File: src/rtl/hazard_ctrl_if.sv
// -----------------------------------------------------------------------------
// hazard_ctrl_if
//   Bundle of the signals exchanged between the pipeline and the hazard/stall
//   controller.
//   master : pipeline side. Drives the ID decode info, the EX multi-cycle
//            handshake, the MEM wait and the flush request. Receives the
//            control outputs.
//   slave  : hazard_ctrl side.
//   Signals:
//     id_valid, id_is_load, id_write_reg_en, id_write_reg_addr[4:0]
//                             ID instruction and its destination
//     reg_read_en_1/2, reg_addr_1/2[4:0]
//                             ID source ports
//     ex_mc_req, ex_mc_done   EX multi-cycle request (level) and completion (pulse)
//     mem_wait, flush_req     MEM bus wait and exception/eret flush request
//     stall[5:0]              stage stall vector (0=PC,1=IF,2=ID,3=EX,4=MEM,5=WB)
//     bubble_ex, flush        ID/EX NOP insert, whole-pipeline clear
//     mc_cancel, mc_timeout   multi-cycle abort pulse, sticky watchdog error
// -----------------------------------------------------------------------------
interface hazard_ctrl_if;
   logic       id_valid;
   logic       id_is_load;
   logic       id_write_reg_en;
   logic [4:0] id_write_reg_addr;
   logic       reg_read_en_1;
   logic       reg_read_en_2;
   logic [4:0] reg_addr_1;
   logic [4:0] reg_addr_2;
   logic       ex_mc_req;
   logic       ex_mc_done;
   logic       mem_wait;
   logic       flush_req;
   logic [5:0] stall;
   logic       bubble_ex;
   logic       flush;
   logic       mc_cancel;
   logic       mc_timeout;

   modport master (
      output id_valid, id_is_load, id_write_reg_en, id_write_reg_addr,
             reg_read_en_1, reg_read_en_2, reg_addr_1, reg_addr_2,
             ex_mc_req, ex_mc_done, mem_wait, flush_req,
      input  stall, bubble_ex, flush, mc_cancel, mc_timeout
   );

   modport slave (
      input  id_valid, id_is_load, id_write_reg_en, id_write_reg_addr,
             reg_read_en_1, reg_read_en_2, reg_addr_1, reg_addr_2,
             ex_mc_req, ex_mc_done, mem_wait, flush_req,
      output stall, bubble_ex, flush, mc_cancel, mc_timeout
   );
endinterface

File: src/rtl/hazard_ctrl.sv
// -----------------------------------------------------------------------------
// hazard_ctrl
//   Hazard and stall controller for the five-stage MIPS pipeline. Tracks the
//   destination of a load sitting in EX (one-entry scoreboard), detects
//   load-use hazards in ID, sequences multi-cycle EX operations (DIV/DIVU)
//   with a watchdog, and merges these with MEM waits and flush requests into
//   the stall vector, the ID/EX bubble and the flush.
//   Parameters:
//     MC_MAX_CYCLES  watchdog limit for one multi-cycle operation
//     CNT_W          watchdog counter width, 2**CNT_W > MC_MAX_CYCLES
//   Ports:
//     clk            rising-edge clock
//     rst            synchronous active-high reset
//     hz             hazard_ctrl_if.slave (see the interface file)
// -----------------------------------------------------------------------------
module hazard_ctrl #(
   parameter int MC_MAX_CYCLES = 40,
   parameter int CNT_W         = 6
) (
   input  logic           clk,
   input  logic           rst,
   hazard_ctrl_if.slave   hz
);

   typedef enum logic {
      IDLE    = 1'b0,
      MC_BUSY = 1'b1
   } state_t;

   localparam logic [CNT_W-1:0] CNT_LAST = CNT_W'(MC_MAX_CYCLES - 1);

   state_t           state_q, state_d;
   logic [CNT_W-1:0] cnt_q, cnt_d;
   logic             ld_ex_valid_q, ld_ex_valid_d;
   logic [4:0]       ld_ex_addr_q, ld_ex_addr_d;
   logic             mc_timeout_q, mc_timeout_d;

   logic       mc_busy;
   logic       mc_stall;
   logic       lu_haz;
   logic       wd_hit;
   logic       flush_cancel;
   logic [5:0] stall_c;
   logic       bubble_c;
   logic       flush_c;
   logic       cancel_c;

   // ------------------------------------------------------------------
   // Hazard detection
   // ------------------------------------------------------------------
   assign mc_busy  = (state_q == MC_BUSY);
   // The request cycle itself already stalls, before the FSM has moved.
   assign mc_stall = mc_busy | hz.ex_mc_req;

   // A tracked load to $0 never produces a hazard.
   assign lu_haz = ld_ex_valid_q && (ld_ex_addr_q != 5'd0) &&
                   ((hz.reg_read_en_1 && (hz.reg_addr_1 == ld_ex_addr_q)) ||
                    (hz.reg_read_en_2 && (hz.reg_addr_2 == ld_ex_addr_q)));

   // Watchdog: the counter holds the number of cycles elapsed since the
   // request cycle, so it reads MC_MAX_CYCLES-1 in the last allowed cycle.
   assign wd_hit = mc_busy && !hz.ex_mc_done && (cnt_q == CNT_LAST);

   // A flush aborts an operation in flight or just being requested, unless
   // the operation completes in the same cycle.
   assign flush_cancel = hz.flush_req &&
                         (mc_busy ? !hz.ex_mc_done : hz.ex_mc_req);

   // ------------------------------------------------------------------
   // Combinational outputs, fixed priority
   // ------------------------------------------------------------------
   always_comb begin
      stall_c  = 6'b000000;
      bubble_c = 1'b0;
      flush_c  = 1'b0;
      cancel_c = 1'b0;
      if (!rst) begin
         cancel_c = flush_cancel | (wd_hit & ~hz.flush_req);
         if (hz.flush_req) begin
            flush_c = 1'b1;
         end else if (hz.mem_wait) begin
            stall_c = 6'b011111;
         end else if (mc_stall) begin
            stall_c = 6'b001111;
         end else if (lu_haz) begin
            stall_c  = 6'b000111;
            bubble_c = 1'b1;
         end
      end
   end

   assign hz.stall      = stall_c;
   assign hz.bubble_ex  = bubble_c;
   assign hz.flush      = flush_c;
   assign hz.mc_cancel  = cancel_c;
   assign hz.mc_timeout = mc_timeout_q;

   // ------------------------------------------------------------------
   // Next state
   // ------------------------------------------------------------------
   always_comb begin
      state_d       = state_q;
      cnt_d         = cnt_q;
      mc_timeout_d  = mc_timeout_q;
      ld_ex_valid_d = ld_ex_valid_q;
      ld_ex_addr_d  = ld_ex_addr_q;

      // Multi-cycle FSM and watchdog counter
      if (hz.flush_req) begin
         state_d = IDLE;
         cnt_d   = '0;
      end else begin
         case (state_q)
            IDLE: begin
               if (hz.ex_mc_req) begin
                  state_d = MC_BUSY;
                  cnt_d   = CNT_W'(1);
               end else begin
                  cnt_d = '0;
               end
            end
            MC_BUSY: begin
               if (hz.ex_mc_done) begin
                  state_d = IDLE;
                  cnt_d   = '0;
               end else if (cnt_q == CNT_LAST) begin
                  state_d      = IDLE;
                  cnt_d        = '0;
                  mc_timeout_d = 1'b1;
               end else begin
                  cnt_d = cnt_q + CNT_W'(1);
               end
            end
            default: begin
               state_d = IDLE;
               cnt_d   = '0;
            end
         endcase
      end

      // Load scoreboard follows the ID/EX register: hold while EX is
      // stalled so a masked hazard is re-evaluated once the stall clears.
      if (hz.flush_req) begin
         ld_ex_valid_d = 1'b0;
      end else if (stall_c[3]) begin
         ld_ex_valid_d = ld_ex_valid_q;
      end else if (bubble_c) begin
         ld_ex_valid_d = 1'b0;
      end else if (!stall_c[2]) begin
         ld_ex_valid_d = hz.id_valid & hz.id_is_load & hz.id_write_reg_en;
         ld_ex_addr_d  = hz.id_write_reg_addr;
      end
   end

   always_ff @(posedge clk) begin
      if (rst) begin
         state_q       <= IDLE;
         cnt_q         <= '0;
         ld_ex_valid_q <= 1'b0;
         ld_ex_addr_q  <= 5'd0;
         mc_timeout_q  <= 1'b0;
      end else begin
         state_q       <= state_d;
         cnt_q         <= cnt_d;
         ld_ex_valid_q <= ld_ex_valid_d;
         ld_ex_addr_q  <= ld_ex_addr_d;
         mc_timeout_q  <= mc_timeout_d;
      end
   end

endmodule

File: src/flat_wrapper.sv
// flat-port wrapper written by rule: the top's interface ports become plain ports
module hazard_ctrl_flat 
#(
   parameter int MC_MAX_CYCLES = 40,
   parameter int CNT_W         = 6
)
  (clk, rst, hz_id_valid, hz_id_is_load, hz_id_write_reg_en, hz_id_write_reg_addr, hz_reg_read_en_1, hz_reg_read_en_2, hz_reg_addr_1, hz_reg_addr_2, hz_ex_mc_req, hz_ex_mc_done, hz_mem_wait, hz_flush_req, hz_stall, hz_bubble_ex, hz_flush, hz_mc_cancel, hz_mc_timeout);
  hazard_ctrl_if hz_i ();
  input  logic clk;
  input  logic rst;
  input wire logic [$bits(hz_i.id_valid)-1:0] hz_id_valid;
  input wire logic [$bits(hz_i.id_is_load)-1:0] hz_id_is_load;
  input wire logic [$bits(hz_i.id_write_reg_en)-1:0] hz_id_write_reg_en;
  input wire logic [$bits(hz_i.id_write_reg_addr)-1:0] hz_id_write_reg_addr;
  input wire logic [$bits(hz_i.reg_read_en_1)-1:0] hz_reg_read_en_1;
  input wire logic [$bits(hz_i.reg_read_en_2)-1:0] hz_reg_read_en_2;
  input wire logic [$bits(hz_i.reg_addr_1)-1:0] hz_reg_addr_1;
  input wire logic [$bits(hz_i.reg_addr_2)-1:0] hz_reg_addr_2;
  input wire logic [$bits(hz_i.ex_mc_req)-1:0] hz_ex_mc_req;
  input wire logic [$bits(hz_i.ex_mc_done)-1:0] hz_ex_mc_done;
  input wire logic [$bits(hz_i.mem_wait)-1:0] hz_mem_wait;
  input wire logic [$bits(hz_i.flush_req)-1:0] hz_flush_req;
  output wire logic [$bits(hz_i.stall)-1:0] hz_stall;
  output wire logic [$bits(hz_i.bubble_ex)-1:0] hz_bubble_ex;
  output wire logic [$bits(hz_i.flush)-1:0] hz_flush;
  output wire logic [$bits(hz_i.mc_cancel)-1:0] hz_mc_cancel;
  output wire logic [$bits(hz_i.mc_timeout)-1:0] hz_mc_timeout;
  assign hz_i.id_valid = hz_id_valid;
  assign hz_i.id_is_load = hz_id_is_load;
  assign hz_i.id_write_reg_en = hz_id_write_reg_en;
  assign hz_i.id_write_reg_addr = hz_id_write_reg_addr;
  assign hz_i.reg_read_en_1 = hz_reg_read_en_1;
  assign hz_i.reg_read_en_2 = hz_reg_read_en_2;
  assign hz_i.reg_addr_1 = hz_reg_addr_1;
  assign hz_i.reg_addr_2 = hz_reg_addr_2;
  assign hz_i.ex_mc_req = hz_ex_mc_req;
  assign hz_i.ex_mc_done = hz_ex_mc_done;
  assign hz_i.mem_wait = hz_mem_wait;
  assign hz_i.flush_req = hz_flush_req;
  assign hz_stall = hz_i.stall;
  assign hz_bubble_ex = hz_i.bubble_ex;
  assign hz_flush = hz_i.flush;
  assign hz_mc_cancel = hz_i.mc_cancel;
  assign hz_mc_timeout = hz_i.mc_timeout;
  hazard_ctrl #(.MC_MAX_CYCLES(MC_MAX_CYCLES), .CNT_W(CNT_W)) u_core (.clk(clk), .rst(rst), .hz(hz_i));
endmodule
File: config.mk
export PLATFORM = asap7
export DESIGN_NAME = hazard_ctrl_flat
export DESIGN_NICKNAME = d
export VERILOG_FILES = /design/src/rtl/hazard_ctrl_if.sv /design/src/rtl/hazard_ctrl.sv /design/src/flat_wrapper.sv
export SDC_FILE = /design/constraint.sdc
export NUM_CORES = 1
export LEC_CHECK = 0
export BUFFER_PORTS_ARGS = -buffer_cell BUFx2_ASAP7_75t_R
export CORE_UTILIZATION = 54
export CORNER = WC
export CTS_CLUSTER_SIZE = 20
export DETAILED_ROUTE_END_ITERATION = 10
export GPL_TIMING_DRIVEN = 0
export PLACE_DENSITY = 0.87
export SLEW_MARGIN = 5
export SYNTH_ARGS = -nofsm -noshare
export SYNTH_HDL_FRONTEND = slang
export SYNTH_SLANG_ARGS = --single-unit
export TNS_END_PERCENT = 30
File: constraint.sdc
# times in ps, capacitances in fF
create_clock -name clk -period 1190 [get_ports clk]
set_clock_uncertainty 20 [all_clocks]
set_input_delay 178.5 -clock clk [delete_from_list [all_inputs] [get_ports clk]]
set_output_delay 178.5 -clock clk [all_outputs]
set_load 2 [all_outputs]
Word-level counts from Yosys, hierarchy flattened:

Index checks and enable logic that the tools add are counted.

* add/sub/neg operators: 1
* equal/unequal tests: 4
* mux-type cells: 24
* bitwise operators: 11
* reductions and logical operators: 14

Operators by type and width (number)
* 2-to-1 mux 6 bit: 6
* 2-to-1 mux 1 bit: 15
* case mux 6 bit (2 select lines): 1
* == test 5 bit: 2
* AND reduction 4 bit: 2
* logical AND 1 bit: 7
* adder 6 x 1 -> 6 bit (second input constant): 1
* == test 6 bit (second input constant): 1
* NOT 1 bit: 6
* nonzero test 5 bit: 1
* AND 1 bit: 3
* 2-to-1 mux 3 bit: 1
* != test 2 bit (second input constant): 1
* bitwise OR 1 bit: 2
* case mux 1 bit (2 select lines): 1
* AND reduction 2 bit: 1
* OR reduction 2 bit: 1
* logical NOT 1 bit: 1
* logical OR 1 bit: 1

* register bits: 14
* bits of input ports: 26
* output and inout port bits: 10
* logic and storage cells: 59

Longest topological paths before layout:

Gate-level depths: netlist (run 1).

* depth after elaboration: 11
* gate-level depth with buffers: 7
* gate-level depth less buffers: 7

Worst setup path after synthesis (run 1):

OpenSTA, ideal clock, no wires.

* path type: input-to-output
* from: in hz_mem_wait
* to: out hz_stall[1]
* arrival time: 445.2 ps
* path slack: 546.3 ps
* stages: 6
* cell sequence: OR3x1 > OR5x1 > BUFx6f > OA21x2 > INVx1 > BUFx2

* cells in the longest elaborated chain, start to end: 3

RTL lines
* start, declared: line flat_wrapper.sv:21 `input wire logic [$bits(hz_i.mem_wait)-1:0] hz_mem_wait;`
* 2-to-1 mux 6 bit: line hazard_ctrl.sv:81 `end else if (hz.mem_wait) begin`
* 2-to-1 mux 6 bit: line hazard_ctrl.sv:79 `if (hz.flush_req) begin`
* 2-to-1 mux 6 bit: line hazard_ctrl.sv:77 `if (!rst) begin`
* end, declared: line flat_wrapper.sv:23 `output wire logic [$bits(hz_i.stall)-1:0] hz_stall;`

Every way passes these cells.

Final worst setup path (run 1):

Ends and elaborated chain as after synthesis.

==> flow_summary.toml, run 1 <==
[synthesis]
synth.distinct_cells = 26
synth_cells = 102
synth_seq_area_share_pct = 31.82
synth_fp_nets = 128
netlist_area_sq_um = 12.83
yosys_most_used_dff = "DFFHQNx1"
avgSynthCellArea_sq_um = 0.1258
async_flop_share_pct = 0
ys_warn_count = 1
ys_ff_latch = 14

[clocking]
cts_setup_buffers = 0
cts.clk_slew.worst_paths_ps = 39
cts_sinks = 14
cts_tree = "built"
holdBufCountCts = 0
htreeDepth = 1
cts_root_buffer = "BUFx2"
numCtsBuffers = 3
clk_latency_ps = 62
ctsResizeCount = 0
max-clock-path-buffers = 2

[floorplanning]
die-width_um = 6.874
fp.coreArea_sq_um = 22.06
dieArea_sq_um = 47.25
placementRows = 17
die_y_um = 6.874
start_util_pct = 58.16
io_pins = 36

[timing]
setup_viol = 0
rsz0062_at_grt = "no"
fmax_ghz = 1.447
drv_slew = 0
fin_setup_tns_ps = 0
slew_headroom_pct = 70.32
hold_slack_ps = 59.04
layout_min_cycle_time_ps = 690.9
tightest_slew_ps = 94.99
period_share_pct = 58.06
hold_violations = 0

[layout]
mostFrequentLayoutCells = "BUFx2 (39), DFFHQNx1 (14), AND2x2 (13)"
final_common_cell = "BUFx2"
n_antenna_cell = 0
syn_to_final_growth_pct = 29.10
nFillCells = 128
nets = 166
drive_gt1_share_pct = 56.12

[power_and_ir_drop]
total_leakage_power_nw = 205.0
power_density_mw_per_mm2 = 1476
ir_drop_mv = 0.7520

[critical_path]
startpoint_type = "primary input"
cp-end-kind = "output port"
critical_path_peak_fanout = 8
regToRegSetupSlack_ps = 772
cp_data_arrival_time_ps = 492
crit_type = "in -> out"
critPathRequiredTime_ps = 992

[global_route]
grt-ovfl-total = 0
grt_use_m4_pct = 3.259
grt_pass1_vias = 1008
m2_usage_pct = 12.61
grt_pass1_wl_um = 389
m3_usage_pct = 11.39
grt_usage_pct = 6.189
grt_max_degree = 10
grt.busiest_layer = "M2"

[route]
drc = 0
wl_per_cell_um = 1.318
wirelength_um = 228
vias = 977
first_pass_iters = 2
routed_via_density = 5.647
drt-initial-drc-count = 5
ant_nets = 0

[placed_design]
hpwl_um = 198.1
gp_congestion = 0.5275
io_buffer_count = 33

[status]
status = "finished clean"

[min_path]
min-delay-path-class = "reg -> reg"

[run]
maxCapViolCount = 0
[final cells by class]
| type | instances | area, sq um | area share (%) |
|---|---|---|---|
| inverter | 7 | 0.3353 | 2.025 |
| multi-input combinational | 74 | 7.829 | 47.27 |
| tie | 1 | 0.04374 | 0.2641 |
| tap | 34 | 0.9914 | 5.986 |
| clock buffer | 4 | 0.3353 | 2.025 |
| sequential | 14 | 4.082 | 24.65 |
| buffer | 6 | 0.5395 | 3.257 |
| timing repair buffer | 33 | 2.406 | 14.52 |
[cell usage after synthesis, drive strengths merged (2+ instances only)]
cell    number  area (sq um)
OA211        5        0.5832
BUF          6        0.5395
AND5         2        0.2333
NAND2        5        0.4374
AO21         7        0.6124
AND2        13         1.137
AND3         5        0.4374
OA21         2        0.2041
XOR2        11         1.764
NOR2         9        0.7873
DFFHQN      14         4.082
AOI21        2        0.2333
INV          7        0.3353
OAI21        2        0.2333
OR3          4        0.3499
[layer usage]
layer | wire, um | up-vias | part of all wire, %
M1 | - | 416 | -
M2 | 91 | 486 | 40
M3 | 96 | 62 | 42
M4 | 28 | 13 | 12
M5 | 12 | 0 | 5.3
M6 | 0 | 0 | 0
M7 | 0 | - | 0
[final timing paths]
| kind | end | from | cells past startpoint |
|---|---|---|---|
| setup / recovery | hz_stall[1] | hz_mem_wait | 8 |
| hold / removal | u_core.hz.mc_timeout | u_core.hz.mc_timeout | 1 |
| setup reg to reg | u_core.ld_ex_valid_q | u_core.mc_busy | 7 |
| hold reg to reg | u_core.hz.mc_timeout | u_core.hz.mc_timeout | 1 |
[metrics by stage]
| step | util (%) | worst slack [ps] | instances | total power [mW] | instance area, sq um |
|---|---|---|---|---|---|
| floorplan | - | 546.3 | 102 | 0.01630 | 12.83 |
| global placement | 73.56 | 504.2 | 169 | 0.01810 | 16.23 |
| detailed placement | 73.56 | 502.3 | 169 | 0.01819 | 16.23 |
| CTS | 75.08 | 501.2 | 173 | 0.02450 | 16.56 |
| global route | 75.08 | 492.5 | 173 | 0.02510 | 16.56 |
| finish | 75.08 | 499.1 | 173 | 0.02445 | 16.56 |
[cells by family (layout without fill, tap and decap cells)]
group	after synthesis	count (layout)	synth area share (%)
DFF	14	14	31.82
and+or+nand+nor	42	42	29.66
AOI/OAI and AO/OA	21	21	17.61
other	1	1	0.3409
xor gates and xnor gates	11	11	13.75
buffers and inverters	13	50	6.818
[worst max-delay path, cell delays in order]
cell,delay (ps)
BUFx2,25
OR3x1,52
OR5x1,79
BUFx6f,35
OA21x2,39
INVx1,22
BUFx2,31
BUFx2,30
[power breakdown]
part	total, mW	switching [mW]	leakage, nW	internal [mW]
clock network	0.00671	0.00350	4.71	0.00320
logic	0.00590	0.00218	164	0.00356
registers	0.0118	0.000475	36.6	0.0113
total	0.0244	0.00615	205	0.0181
[registers in the layout, indices dropped and copies added (netlist names)]
register / count
u_core.ld_ex_valid_q: 1
u_core.hz.mc_timeout: 1
u_core.mc_busy: 1
u_core.cnt_q: 6
u_core.ld_ex_addr_q: 5
Power figures use the tool's default switching activity.
==> inputs of run 2 (changes only) <==
- CORE_UTILIZATION: 54 -> 50
- PLACE_DENSITY: 0.87 -> 0.81
- clock period: 1190 -> 644 ps (I/O delays scaled with it)
==> flow_summary.toml, run 2 (synthesized netlist as in run 1, its figures left out) <==
[timing]
layout_min_cycle_time_ps = 589.4
setup_viol = 0
setup_ws_ps = 54.55
rsz0062_at_grt = "no"
slew_headroom_pct = 68.41
fin_setup_tns_ps = 0
drv_slew = 0
tightest_slew_ps = 101.1
fmax_ghz = 1.697
period_share_pct = 91.53
hold_violations = 0

[placed_design]
io_buffer_count = 33
hpwl_um = 201.2
dp_slack_ps = 117.4
place_area_sq_um = 16.29
gp_congestion = 0.5110

[clocking]
holdBufCountCts = 0
ctsResizeCount = 0
numCtsBuffers = 3
cts_tree = "built"
cts_sinks = 14
cts_setup_buffers = 0
cts_root_buffer = "BUFx2"
htreeDepth = 1
cts.clk_slew.worst_paths_ps = 39
max-clock-path-buffers = 2
clk_latency_ps = 62

[min_path]
hold_path_startpoint = "rst"
whs_path_depth = 2
hold_end = "u_core.hz.mc_timeout"
min-delay-path-class = "in -> reg"

[layout]
largestRegisters = "u_core.cnt_q (6), u_core.ld_ex_addr_q (5)"
top_register = "u_core.cnt_q"
n_antenna_cell = 0
mostFrequentLayoutCells = "BUFx2 (39), DFFHQNx1 (14), AND2x2 (13)"
largest_reg_flops = 6
drive_gt1_share_pct = 56.12
syn_to_final_growth_pct = 29.55
nets = 166
final_common_cell = "BUFx2"
fin_area_sq_um = 16.62

[floorplanning]
die-width_um = 7.065
fp.coreArea_sq_um = 24.41
start_util_pct = 52.57
placementRows = 18
io_pins = 36
dieArea_sq_um = 49.91
die_y_um = 7.065

[power_and_ir_drop]
pwr-share-comb_pct = 24.0
total_leakage_power_nw = 205.0
cell_internal_pwr_mw = 0.03344
clock_power_share_pct = 27.5
ir_drop_mv = 1.326
swShare_pct = 25.37
netSwitchingPower_mw = 0.01143
power_frac_seq_pct = 48.5
power_density_mw_per_mm2 = 2712
finalPower_mw = 0.04508

[critical_path]
regToRegSetupSlack_ps = 224
crit_type = "reg -> out"
critPathRequiredTime_ps = 527
r2r_end = "u_core.ld_ex_valid_q"
worstSetupStartpoint = "u_core.mc_busy"
cp-end-kind = "output port"
reg2reg_depth = 7
r2r-start = "u_core.mc_busy"
cp_data_arrival_time_ps = 473
startpoint_type = "flop"
critical_path_peak_fanout = 8

[route]
drc = 0
first_pass_iters = 2
routed_via_density = 5.703
wl_per_cell_um = 1.411
wirelength_um = 247
ant_nets = 0
vias = 998
drt-initial-drc-count = 9

[global_route]
grt-ovfl-total = 0
grt_max_degree = 10
grt_pass1_wl_um = 414
grt_pass1_vias = 999
grt_usage_pct = 6.541

[run]
maxCapViolCount = 0

[status]
status = "finished clean"
-- run 2: worst max path at each step --
stage | cells after the start | slack, ps | end
floorplan | 7 | 154 | hz_stall[1]
global placement | 8 | 123 | hz_stall[2]
detailed placement | 8 | 117 | hz_stall[1]
CTS | 8 | 53 | hz_stall[1]
global route | 8 | 39 | hz_stall[1]
finish | 8 | 55 | hz_stall[1]
-- run 2: worst max-delay path, stage by stage, from the launching register on --
cell and delay (ps):
DFFHQNx1 105, INVx2 19, OR3x1 50, OR5x1 79
BUFx6f 35, OA21x2 38, INVx1 22, BUFx2 31
BUFx2 30
-- run 2: layer usage --
metal	GRT usage [%]	part of all wire (%)	vias to the layer above	wire (um)
M1	-	-	416	-
M2	14.06	40	495	99
M3	11.93	44	73	108
M4	3.005	11	14	27
M5	3.328	4.9	0	12
M6	0	0	0	0
M7	0	0	-	0
-- run 2: cell type report --
cell class                      count  area [sq um]
Inverter                            7        0.3353
Tie cell                            1       0.04374
Sequential cell                    14         4.082
Buffer                              6        0.5395
Tap cell                           36         1.050
Clock buffer                        4        0.3353
Timing Repair Buffer               33         2.406
Multi-Input combinational cell     74         7.829
Fill cell                         138         7.786
-- run 2: power by group through the flow --
stage	sequential, mW	clock [mW]	combinational, mW
2_1_floorplan	0.0226	0	0.00743
3_3_place_gp	0.0227	0	0.0106
3_5_place_dp	0.0227	0	0.0108
4_1_cts	0.0219	0.0126	0.0109
5_1_grt	0.0219	0.0132	0.0113
6_report	0.0219	0.0124	0.0108
-- run 2: per-stage QoR --
step                      std cells  hold slack (ps)  util [%]
final                           175            35.29     68.10
after global routing            175            33.55     68.10
after CTS                       175            35.14     68.10
after detailed placement        171            60.03     66.73
after global placement          171            58.66     66.73
after floorplan                 102            56.15         -
==> inputs of run 3 (changes only) <==
- PLACE_DENSITY: 0.81 -> unset
- PLACE_DENSITY_LB_ADDON: unset -> 0.2
==> flow_summary.toml, run 3 (synthesized netlist as in run 1, its figures left out) <==
[min_path]
whs_path_depth = 2
min-delay-path-class = "in -> reg"

[clocking]
max-clock-path-buffers = 2
cts_root_buffer = "BUFx2"
cts_setup_buffers = 0
ctsResizeCount = 0
cts_tree = "built"
htreeDepth = 1
cts_sinks = 14
numCtsBuffers = 3
clk_latency_ps = 63
holdBufCountCts = 0
cts.clk_slew.worst_paths_ps = 41

[layout]
nFillCells = 147
syn_to_final_growth_pct = 29.55
top_register = "u_core.cnt_q"
n_antenna_cell = 0
mostFrequentLayoutCells = "BUFx2 (39), DFFHQNx1 (14), AND2x2 (13)"
final_common_cell = "BUFx2"
final_util_pct = 68.10
nets = 166
drive_gt1_share_pct = 56.12
largestRegisters = "u_core.cnt_q (6), u_core.ld_ex_addr_q (5)"
largest_reg_flops = 6

[global_route]
grt_max_degree = 10
grt-ovfl-total = 0
grt_pass1_vias = 952
grt_pass1_wl_um = 411
grt_usage_pct = 6.349

[placed_design]
io_buffer_count = 33
hpwl_um = 199.2
dp_slack_ps = 116.8
gp_congestion = 0.5158

[timing]
fin_setup_tns_ps = 0
period_share_pct = 91.94
hold_violations = 0
drv_slew = 0
fmax_ghz = 1.689
slew_headroom_pct = 69.05
setup_viol = 0
tightest_slew_ps = 99.03
layout_min_cycle_time_ps = 592.1
rsz0062_at_grt = "no"
setup_ws_ps = 51.91

[floorplanning]
start_util_pct = 52.57
die_y_um = 7.065
die-width_um = 7.065
placementRows = 18
io_pins = 36
fp.coreArea_sq_um = 24.41
dieArea_sq_um = 49.91

[route]
routed_via_density = 5.463
ant_nets = 0
vias = 956
drc = 0
drt-initial-drc-count = 19
wirelength_um = 239
first_pass_iters = 2
wl_per_cell_um = 1.366

[power_and_ir_drop]
power_frac_seq_pct = 48.5
power_density_mw_per_mm2 = 2714
total_leakage_power_nw = 205.0
netSwitchingPower_mw = 0.01148
ir_drop_mv = 1.136
pwr-share-comb_pct = 23.9
swShare_pct = 25.44
clock_power_share_pct = 27.6
cell_internal_pwr_mw = 0.03343

[critical_path]
critical_path_peak_fanout = 8
cp_data_arrival_time_ps = 475
cp-end-kind = "output port"
reg2reg_depth = 7
crit_type = "reg -> out"
startpoint_type = "flop"
critPathRequiredTime_ps = 527

[run]
maxCapViolCount = 0

[status]
status = "finished clean"
run 3: cell counts in the layout (fill, tap and decap cells not counted):
No cell type changed its count.
run 3: per-stage QoR:
| step | total power [mW] | instance area [sq um] | hold WS, ps | std cells |
|---|---|---|---|---|
| 2_1_floorplan | 0.02999 | 12.83 | 56.15 | 102 |
| 3_3_place_gp | 0.03331 | 16.29 | 58.26 | 171 |
| 3_5_place_dp | 0.03350 | 16.29 | 58.66 | 171 |
| 4_1_cts | 0.04516 | 16.62 | 37.71 | 175 |
| 5_1_grt | 0.04640 | 16.62 | 33.11 | 175 |
| 6_report | 0.04511 | 16.62 | 36.06 | 175 |
run 3: final cells by class:
cell class / count / area (sq um) / share of cell area [%]
plain buffers: 6 / 0.5395 / 3.246
clock buffers: 4 / 0.3353 / 2.018
inverters: 7 / 0.3353 / 2.018
multi-input cells: 74 / 7.829 / 47.11
flip-flops and latches: 14 / 4.082 / 24.56
well taps: 36 / 1.050 / 6.316
tie cells: 1 / 0.04374 / 0.2632
repair buffers: 33 / 2.406 / 14.47
run 3: routing by layer:
layer / wire [um] / part of all wire (%) / vias to the layer above / track usage, %
M2: 97 / 41 / 470 / 14.18
M3: 102 / 43 / 55 / 10.97
M5: 11 / 4.6 / 0 / 2.816
M7: 0 / 0 / - / 0
M1: - / - / 416 / -
M4: 27 / 11 / 15 / 3.506
M6: 0 / 0 / 0 / 0
run 3: path summary, 6_finish.rpt:
kind	from	end	slack (ps)
worst min-delay path	rst	u_core.hz.mc_timeout	36
worst max-delay path	u_core.mc_busy	hz_stall[2]	52
worst min register to register	u_core.hz.mc_timeout	u_core.hz.mc_timeout	57
worst max register to register	u_core.mc_busy	u_core.ld_ex_valid_q	219
run 3: worst max-delay path: stages (launching register included):
cell,delay (ps)
DFFHQNx1,105
INVx2,19
OR3x1,51
OR5x1,81
BUFx6f,36
OA21x2,39
INVx1,21
BUFx2,30
BUFx2,30
run 3: power groups by stage:
stage	Clock, mW	Sequential, mW	Combinational (mW)
floorplan	0	0.0226	0.00743
detailed placement	0	0.0227	0.0108
global placement	0	0.0227	0.0106
global route	0.0132	0.0219	0.0113
finish	0.0125	0.0219	0.0108
CTS	0.0124	0.0219	0.0108
